<file path="src/rtl/microcode_executor.sv">
// Executes one sequencer control word per accepted cycle on the 65C02 register set,
// and runs the two-cycle vector fetch that loads PC from $FFFA/$FFFC/$FFFE.
module microcode_executor #(
  parameter logic [7:0] RESET_SP  = 8'hFF,
  parameter logic [7:0] RESET_PSR = 8'h34
) (
  input  logic        fclk,
  input  logic        resb,
  input  logic        cw_valid,
  output logic        cw_ready,
  input  logic [3:0]  signal_set,
  input  logic [7:0]  data_bus_set,
  input  logic [5:0]  address_bus_set,
  input  logic [15:0] load_store_execute,
  input  logic [9:0]  inc_dec_clr,
  input  logic [7:0]  status_flags,
  input  logic [4:0]  vector_operations,
  input  logic [7:0]  alu_result,
  input  logic [7:0]  alu_flags,
  input  logic [7:0]  din,
  output logic [7:0]  dout,
  output logic [15:0] addr,
  output logic        rwb,
  output logic        sync,
  output logic        vpb,
  output logic        mlb,
  output logic [7:0]  reg_a,
  output logic [7:0]  reg_x,
  output logic [7:0]  reg_y,
  output logic [7:0]  reg_sp,
  output logic [7:0]  reg_psr,
  output logic [7:0]  reg_ir,
  output logic [15:0] reg_pc
);

  localparam int unsigned DW = 8;
  localparam int unsigned AW = 16;

  localparam logic [3:0] R_Y     = 4'h0;
  localparam logic [3:0] R_X     = 4'h1;
  localparam logic [3:0] R_SP    = 4'h2;
  localparam logic [3:0] R_ALU   = 4'h3;
  localparam logic [3:0] R_A     = 4'h4;
  localparam logic [3:0] R_PCL   = 4'h5;
  localparam logic [3:0] R_PCH   = 4'h6;
  localparam logic [3:0] R_IDL   = 4'h7;
  localparam logic [3:0] R_DBUFF = 4'h8;
  localparam logic [3:0] R_PSR   = 4'h9;

  localparam logic [DW-1:0] PSR_BIT5 = 8'h20;

  typedef enum logic [1:0] {
    IDLE   = 2'd0,
    VEC_LO = 2'd1,
    VEC_HI = 2'd2
  } state_e;

  state_e        state_q, state_d;
  logic [DW-1:0] a_q, a_d, x_q, x_d, y_q, y_d, sp_q, sp_d;
  logic [DW-1:0] psr_q, psr_d, ir_q, ir_d, idl_q, idl_d, dbuff_q, dbuff_d;
  logic [AW-1:0] pc_q, pc_d, vec_q, vec_d;

  logic [DW-1:0] bus_c;
  logic [DW-1:0] addr_hi_c, addr_lo_c;
  logic          accept_c;
  logic [3:0]    dst_c;
  logic [AW-1:0] vec_sel_c;
  logic          unused_c;

  // Mixed inc/dec helper: simultaneous inc and dec leaves the value alone
  function automatic logic [DW-1:0] step8(input logic [DW-1:0] v, input logic inc,
                                          input logic dec);
    logic [DW-1:0] r;
    r = v;
    if (inc && !dec) r = DW'(v + 8'd1);
    if (dec && !inc) r = DW'(v - 8'd1);
    return r;
  endfunction

  assign cw_ready = (state_q == IDLE);
  assign accept_c = cw_valid && cw_ready;
  assign dst_c    = data_bus_set[3:0];

  assign unused_c = ^{load_store_execute[15], load_store_execute[13:6],
                      load_store_execute[4], load_store_execute[1:0]};

  // Internal bus source mux
  always_comb begin
    bus_c = '0;
    case (data_bus_set[7:4])
      R_Y:     bus_c = y_q;
      R_X:     bus_c = x_q;
      R_SP:    bus_c = sp_q;
      R_ALU:   bus_c = alu_result;
      R_A:     bus_c = a_q;
      R_PCL:   bus_c = pc_q[7:0];
      R_PCH:   bus_c = pc_q[15:8];
      R_IDL:   bus_c = idl_q;
      R_DBUFF: bus_c = dbuff_q;
      R_PSR:   bus_c = psr_q | PSR_BIT5;
      default: bus_c = '0;
    endcase
  end

  always_comb begin
    addr_hi_c = '0;
    addr_lo_c = '0;
    case (address_bus_set[5:3])
      3'b010:  addr_hi_c = 8'h01;
      3'b110:  addr_hi_c = idl_q;
      3'b101:  addr_hi_c = pc_q[15:8];
      default: addr_hi_c = '0;
    endcase
    case (address_bus_set[2:0])
      3'b010:  addr_lo_c = sp_q;
      3'b110:  addr_lo_c = idl_q;
      3'b101:  addr_lo_c = pc_q[7:0];
      3'b000:  addr_lo_c = y_q;
      3'b001:  addr_lo_c = x_q;
      3'b011:  addr_lo_c = alu_result;
      default: addr_lo_c = '0;
    endcase
  end

  always_comb begin
    vec_sel_c = 16'hFFFE;
    if (vector_operations[3])      vec_sel_c = 16'hFFFC;
    else if (vector_operations[2]) vec_sel_c = 16'hFFFA;
  end

  // External strobes and buses; reset forces the quiescent values
  always_comb begin
    addr = pc_q;
    rwb  = 1'b1;
    sync = 1'b0;
    vpb  = 1'b1;
    mlb  = 1'b1;
    dout = '0;
    if (resb) begin
      case (state_q)
        IDLE: begin
          if (cw_valid) begin
            addr = {addr_hi_c, addr_lo_c};
            rwb  = signal_set[0];
            sync = signal_set[2];
            mlb  = ~signal_set[1];
            vpb  = ~signal_set[3];
            dout = bus_c;
          end
        end
        VEC_LO: begin
          addr = vec_q;
          vpb  = 1'b0;
        end
        VEC_HI: begin
          addr = AW'(vec_q + 16'd1);
          vpb  = 1'b0;
        end
        default: addr = pc_q;
      endcase
    end
  end

  // Next-state: word execution in IDLE, PC byte loads during the vector fetch
  always_comb begin
    state_d = state_q;
    a_d     = a_q;
    x_d     = x_q;
    y_d     = y_q;
    sp_d    = sp_q;
    psr_d   = psr_q;
    ir_d    = ir_q;
    idl_d   = idl_q;
    dbuff_d = dbuff_q;
    pc_d    = pc_q;
    vec_d   = vec_q;
    case (state_q)
      IDLE: begin
        if (accept_c) begin
          if (dst_c == R_A)               a_d = bus_c;
          else if (load_store_execute[2]) a_d = alu_result;
          else                            a_d = step8(a_q, inc_dec_clr[8], inc_dec_clr[7]);

          x_d  = (dst_c == R_X)  ? bus_c : step8(x_q,  inc_dec_clr[6], inc_dec_clr[5]);
          y_d  = (dst_c == R_Y)  ? bus_c : step8(y_q,  inc_dec_clr[4], inc_dec_clr[3]);
          sp_d = (dst_c == R_SP) ? bus_c : step8(sp_q, inc_dec_clr[2], inc_dec_clr[1]);

          if (inc_dec_clr[0])      idl_d = '0;
          else if (dst_c == R_IDL) idl_d = bus_c;

          if (dst_c == R_DBUFF)           dbuff_d = bus_c;
          else if (load_store_execute[5]) dbuff_d = din;

          if (load_store_execute[14]) ir_d = din;

          // A bus write to either PC byte suppresses the increment entirely
          if (dst_c == R_PCL)      pc_d[7:0]  = bus_c;
          else if (dst_c == R_PCH) pc_d[15:8] = bus_c;
          else if (inc_dec_clr[9]) pc_d       = AW'(pc_q + 16'd1);

          if (dst_c == R_PSR)             psr_d = bus_c;
          else if (load_store_execute[3]) psr_d = (psr_q & ~status_flags) | (alu_flags & status_flags);
          if (vector_operations[0]) begin
            psr_d[2] = 1'b1;
            psr_d[3] = 1'b0;
          end
          psr_d = psr_d | PSR_BIT5;

          if (vector_operations[4]) begin
            state_d = VEC_LO;
            vec_d   = vec_sel_c;
          end
        end
      end
      VEC_LO: begin
        pc_d[7:0] = din;
        state_d   = VEC_HI;
      end
      VEC_HI: begin
        pc_d[15:8] = din;
        state_d    = IDLE;
      end
      default: state_d = IDLE;
    endcase
  end

  always_ff @(posedge fclk or negedge resb) begin
    if (!resb) begin
      state_q <= IDLE;
      a_q     <= '0;
      x_q     <= '0;
      y_q     <= '0;
      sp_q    <= RESET_SP;
      psr_q   <= RESET_PSR | PSR_BIT5;
      ir_q    <= '0;
      idl_q   <= '0;
      dbuff_q <= '0;
      pc_q    <= '0;
      vec_q   <= '0;
    end else begin
      state_q <= state_d;
      a_q     <= a_d;
      x_q     <= x_d;
      y_q     <= y_d;
      sp_q    <= sp_d;
      psr_q   <= psr_d;
      ir_q    <= ir_d;
      idl_q   <= idl_d;
      dbuff_q <= dbuff_d;
      pc_q    <= pc_d;
      vec_q   <= vec_d;
    end
  end

  assign reg_a   = a_q;
  assign reg_x   = x_q;
  assign reg_y   = y_q;
  assign reg_sp  = sp_q;
  assign reg_psr = psr_q | PSR_BIT5;
  assign reg_ir  = ir_q;
  assign reg_pc  = pc_q;

endmodule

</file>
<file path="config.mk">
export PLATFORM = asap7
export DESIGN_NAME = microcode_executor
export DESIGN_NICKNAME = d
export VERILOG_FILES = /design/src/rtl/microcode_executor.sv
export SDC_FILE = /design/constraint.sdc
export NUM_CORES = 1
export LEC_CHECK = 0
export BUFFER_PORTS_ARGS = -buffer_cell BUFx2_ASAP7_75t_R
export CORE_ASPECT_RATIO = 2
export CORE_MARGIN = 1.5
export CORE_UTILIZATION = 55
export CORNER = BC
export DETAILED_ROUTE_END_ITERATION = 6
export PLACE_DENSITY = 0.8
export RECOVER_POWER = 50
export SYNTH_ARGS = -nofsm -noshare
export SYNTH_HDL_FRONTEND = slang
export SYNTH_SLANG_ARGS = --single-unit
</file>
<file path="constraint.sdc">
# times in ps, capacitances in fF
create_clock -name fclk -period 270 [get_ports fclk]
set_clock_uncertainty 15 [all_clocks]
set_input_delay 13.5 -clock fclk [delete_from_list [all_inputs] [get_ports fclk]]
set_output_delay 13.5 -clock fclk [all_outputs]
set_load 2 [all_outputs]
</file>
==> flow_summary.ini, run 1 <==
[clock_tree]
clk_latency_ps = 52
cts_htree_levels = 3
cts_buffers = 9
cts.path.max_buffers = 2
clkTransAtPathRegs_ps = 20
clock-sinks = 84
cts_root_buf = BUFx4
cts_tree = built

[logic_synthesis]
synth_warnings = 1
syn_inst = 978
ys.flop_type = DFFASRHQNx1
seq_area_frac_synth_pct = 27.1
synth_seq_cells = 84
syn_avg_cell_area_sq_um = 0.120
async_reset_ff_share_pct = 100
syn_area_sq_um = 117
synth.distinct_cells = 49

[finish]
nFillCells = 1164
final_common_cell = BUFx2
fin_cells = 1519
n_antenna_cell = 0
syn_to_final_growth_pct = 27.5
fin_area_sq_um = 150
layout.nets = 1450
most-common-layout-cells = BUFx2, INVx1, AO21x1
drive_gt1_share_pct = 42.8

[grt]
grt.busiest_layer = M3
grt_usage_pct = 15.1
grtUsagem4_pct = 3.12
grt_pass1_wl_um = 5930
grt_pass1_vias = 10700
overflow = 0
m2_usage_pct = 26.6
grt_max_degree = 51
gr-usage-m3_pct = 35.1

[critical_path]
crit_path_end_kind = primary output
critPathLaunchType = flop
crit_chain = OR5x1 -> OAI21x1 -> OR5x1 -> BUFx6f -> AND2x2 -> BUFx2
required_ps = 242
crit_type = flop to primary output
critPathSlowestCell = DFFASRHQNx1
cp_data_arrival_time_ps = 248
crit_fanout = 7
crit_buf_inv = 2
crit_family = simple AND/OR/NAND/NOR gates
critical-path-max-stage-delay_ps = 59
path_common_cell = OR5x1

[power]
total_power_mw = 2.82
p_leak_nw = 84.5
vdd_drop_max_mv = 8.14
power_density_nw_per_um2 = 18900

[sta]
rsz0062_at_grt = true
fmax_mhz = 3620
period_share_pct = 102
tightest_slew_ps = 173
relSlewSlack_pct = 46.0
hold_viol_final = 0
finalSetupTns_ps = -11.0
setup_viol = 2
finalCriticalPeriod_ps = 276
drv_slew = 0
timing.final.ws_setup_ps = -6.35

[routing]
final_antenna_net_count = 0
wirelength_um = 4060
drc = 0
num_vias = 12000
viasPerCell = 7.91
drt_iter0_markers = 281
post_drt_wl_per_cell_um = 2.67
drt_pass1_iterations = 6

[place]
gp_congestion = 0.661
place_area_sq_um = 137
hpwl_um = 3120
io_buffers = 160
placed_cells = 1364
dp_slack_ps = 22.6

[die]
dieArea_sq_um = 315
chipWidth_um = 13.3
start_util_pct = 55.4
core_area_sq_um = 212
die_y_um = 23.7
io_pins = 177
row_count = 76

[min_path]
hp-class = primary input to flop

[job]
max_cap_violations = 0

[status]
status = complete, but fails checks
violations = setup timing
==> power by group <==
group | internal [mW] | leakage, nW | switching [mW]
logic | 0.868 | 73.4 | 0.856
clock network | 0.143 | 1.45 | 0.179
registers | 0.597 | 9.57 | 0.176
total | 1.61 | 84.5 | 1.21
==> metrics by stage <==
stage | hold WS (ps) | util [%]
floorplan | -27.3 | -
global placement | 3.88 | 64.6
detailed placement | 3.87 | 64.6
CTS | 0.101 | 69.9
global route | 0.733 | 70.7
finish | 2.21 | 70.7
==> layer usage <==
layer	wire (um)	up-vias
M1	-	4197
M2	1000	6321
M3	2210	1246
M4	499	249
M5	341	4
M6	2	0
M7	0	-
==> cell families after synthesis <==
kind of cell | share of synthesized area (%)
flops | 27.1
simple gates | 24.7
xor+xnor | 3.70
other cells | 0.0373
buf+inv | 9.87
compound gates | 33.9
fa+ha+maj | 0.696
==> path summary, 6_finish.rpt <==
kind	to	slack (ps)	depth (start not counted)	startpoint
setup / recovery	dout[1]	-6	6	reg_pc[9]
hold / removal	reg_sp[1]	2	4	inc_dec_clr[2]
setup reg to reg	reg_pc[6]	2	9	reg_pc[1]
hold reg to reg	dbuff_q[0]	24	1	dbuff_q[0]
max in group asynchronous	reg_sp[4]	106	8	resb
min in group asynchronous	reg_pc[14]	10	6	resb
==> tightest hold or removal path: cells and delay by family <==
kind                   cells  cell delay (ps)
buffers and inverters      1               12
XOR/XNOR                   1               20
AO/OA/AOI/OAI              2               37
==> cell type report <==
type | count | area (sq um) | area share (%)
Tie cell | 85 | 3.72 | 2.49
Clock inverter | 4 | 0.350 | 0.234
Multi-Input combinational cell | 689 | 74.3 | 49.7
Tap cell | 152 | 4.43 | 2.96
Sequential cell | 84 | 31.8 | 21.3
Inverter | 136 | 6.05 | 4.05
Timing Repair Buffer | 357 | 27.4 | 18.3
Clock buffer | 12 | 1.46 | 0.975
==> synthesized netlist by cell type, types with 13 or more instances <==
cell           n  area (sq um)
AND2x2        53          4.64
AND3x1        41          3.59
AND4x1        21          2.14
AO21x1       116          10.1
AO221x1       13          1.90
AO22x1        21          2.76
AO32x1        22          2.57
BUFx2         53          3.86
DFFASRHQNx1   84          31.8
INVx1        134          5.86
NAND2x1       50          4.37
NOR2x1        41          3.59
OA211x2       31          3.62
OA21x2        33          3.37
OAI21x1       32          3.73
OAI22x1       22          3.21
OR2x2         20          1.75
OR3x1         39          3.41
OR4x1         26          2.65
XNOR2x2       25          4.01
==> flip-flops by register name, summed over array words and instances (netlist names) <==
signal	count
reg_sp	8
reg_ir	8
psr_q	7
idl_q	8
reg_y	8
state_q	2
reg_pc	16
dbuff_q	8
vec_q	3
reg_a	8
reg_x	8
==> timing repair <==
action | in CTS | in global routing
hold buffers | 107 | 1
pin swaps | 3 | 4
endpoints found under the setup margin | 16 | 18
setup buffers | 12 | 18
cloned | 1 | 0
hold endpoints to repair | 112 | 1
resized for setup | 8 | 6
(Power assumes the default switching activity.)
==> run 2: changes to the inputs <==
Settings changed: CORE_MARGIN 1.5 to unset, CORE_UTILIZATION 55 to 52.
Clock period 270 ps to 225 ps, I/O delays scaled along.
==> flow_summary.ini, run 2 (synthesis gave the netlist of run 1 again) <==
[place]
gp_congestion = 0.715
placed_cells = 1449
io_buffers = 160
hpwl_um = 3210
dp_slack_ps = -7.02
place_area_sq_um = 145

[routing]
post_drt_wl_per_cell_um = 2.66
wirelength_um = 4440
final_antenna_net_count = 0
drc = 0
num_vias = 12700
viasPerCell = 7.60
drt_iter0_markers = 233
drt_pass1_iterations = 4

[power]
p_int_mw = 2.19
power_frac_clock_pct = 10.5
p_leak_nw = 102
seqPwrFrac_pct = 23.1
power_density_nw_per_um2 = 22500
combPwrFrac_pct = 66.4
switching_share_pct = 41.7
power_switching_mw = 1.57
vdd_drop_max_mv = 10.5
total_power_mw = 3.76

[finish]
fin_util_pct = 74.9
fin_area_sq_um = 167
layout.nets = 1600
largest_register_ffs = 16
final_common_cell = BUFx2
syn_to_final_growth_pct = 42.4
n_antenna_cell = 0
drive_gt1_share_pct = 49.4
seqCellArea_sq_um = 31.8
multi_input_area_sq_um = 75.5
most-common-layout-cells = BUFx2, BUFx3, INVx1
nFillCells = 1051
fin_cells = 1673

[critical_path]
crit_type = flop to primary output
required_ps = 199
rr_startpoint = reg_y[0]
critPathLaunchType = flop
cp_data_arrival_time_ps = 237
critical-path-max-stage-delay_ps = 49
crit_chain = BUFx6f -> NAND2x2 -> OA211x2 -> AO21x1 -> AO32x1 -> AO222x2 -> BUFx3
critPathSlowestCell = DFFASRHQNx1
crit_path_end_kind = primary output
crit_family = compound AO/OA/AOI/OAI gates
r2r_setup_slack_ps = -8
reg2reg_to = reg_y[4]
cp.depth = 7
crit_buf_inv = 2
r2r_cells = 9
crit_fanout = 2

[sta]
drv_slew = 0
rsz0062_at_grt = true
timing.final.ws_setup_ps = -38.7
hold_viol_final = 0
relSlewSlack_pct = 49.6
whs_ps = 0.777
period_share_pct = 117
finalCriticalPeriod_ps = 264
setup_viol = 39
finalSetupTns_ps = -746
tightest_slew_ps = 161
fmax_mhz = 3790

[min_path]
hp-class = primary input to flop
worstHoldPathCells = 5
worstHoldStart = din[0]
min_to = reg_ir[0]

[die]
io_pins = 177
core_area_sq_um = 223
start_util_pct = 52.6
die_y_um = 23.2
dieArea_sq_um = 293
row_count = 78
chipWidth_um = 12.6

[status]
status = complete, but fails checks
violations = setup timing

[clock_tree]
clkTransAtPathRegs_ps = 21
clock-sinks = 84
cts_buffers = 9
clk_latency_ps = 54
cts_tree = built
cts.path.max_buffers = 2
cts_htree_levels = 3
cts_root_buf = BUFx4

[grt]
gr-usage-m3_pct = 40.2
overflow = 0
grt_pass1_vias = 11700
grt_max_degree = 41
m2_usage_pct = 29.3
grtUsagem4_pct = 4.37
grt_usage_pct = 17.8
grt.busiest_layer = M3
grt_pass1_wl_um = 6410

[job]
max_cap_violations = 0
## run 2: layout make-up
| type | instances | area share (%) |
|---|---|---|
| inverter | 136 | 3.65 |
| tap | 156 | 2.72 |
| sequential | 84 | 19.1 |
| clock buffer | 11 | 0.794 |
| multi-input combinational | 689 | 45.2 |
| tie | 85 | 2.23 |
| clock inverter | 5 | 0.541 |
| timing repair buffer | 507 | 25.8 |
## run 2: tightest hold or removal path, cell delays in order
cell    delay, ps
BUFx2          10
BUFx2          12
BUFx2          13
BUFx2          17
AO21x1         17
## run 2: timing repair
action	in CTS	in global routing
setup endpoints to repair	38	72
pin swaps	58	58
endpoints found under the hold margin	74	2
setup buffers	57	37
hold buffers	120	2
gates resized for setup	72	37
cloned	2	1
## run 2: power groups by stage
| stage | Sequential (mW) | Combinational [mW] | Clock (mW) |
|---|---|---|---|
| final | 0.869 | 2.50 | 0.394 |
| after CTS | 0.864 | 2.38 | 0.387 |
| after floorplan | 0.926 | 1.36 | 0 |
| after global routing | 0.873 | 2.56 | 0.405 |
| after detailed placement | 0.920 | 2.09 | 0 |
| after global placement | 0.920 | 2.08 | 0 |
## run 2: worst max path at each step
stage	to	from	slack [ps]
3_5_place_dp	reg_pc[14]	reg_pc[0]	-7
2_1_floorplan	reg_pc[14]	reg_pc[3]	-15
4_1_cts	addr[0]	reg_x[0]	-35
5_1_grt	addr[1]	reg_x[1]	-43
6_report	addr[0]	reg_x[0]	-39
3_3_place_gp	reg_pc[14]	reg_pc[3]	-4
## run 2: metal layers
layer  wire length [um]  part of all wire [%]  vias up
M7                   15                  0.34        -
M6                    0                     0        4
M5                  447                    10        4
M4                  570                    13      274
M3                 2390                    54     1299
M2                 1020                    23     6634
M1                    -                     -     4498
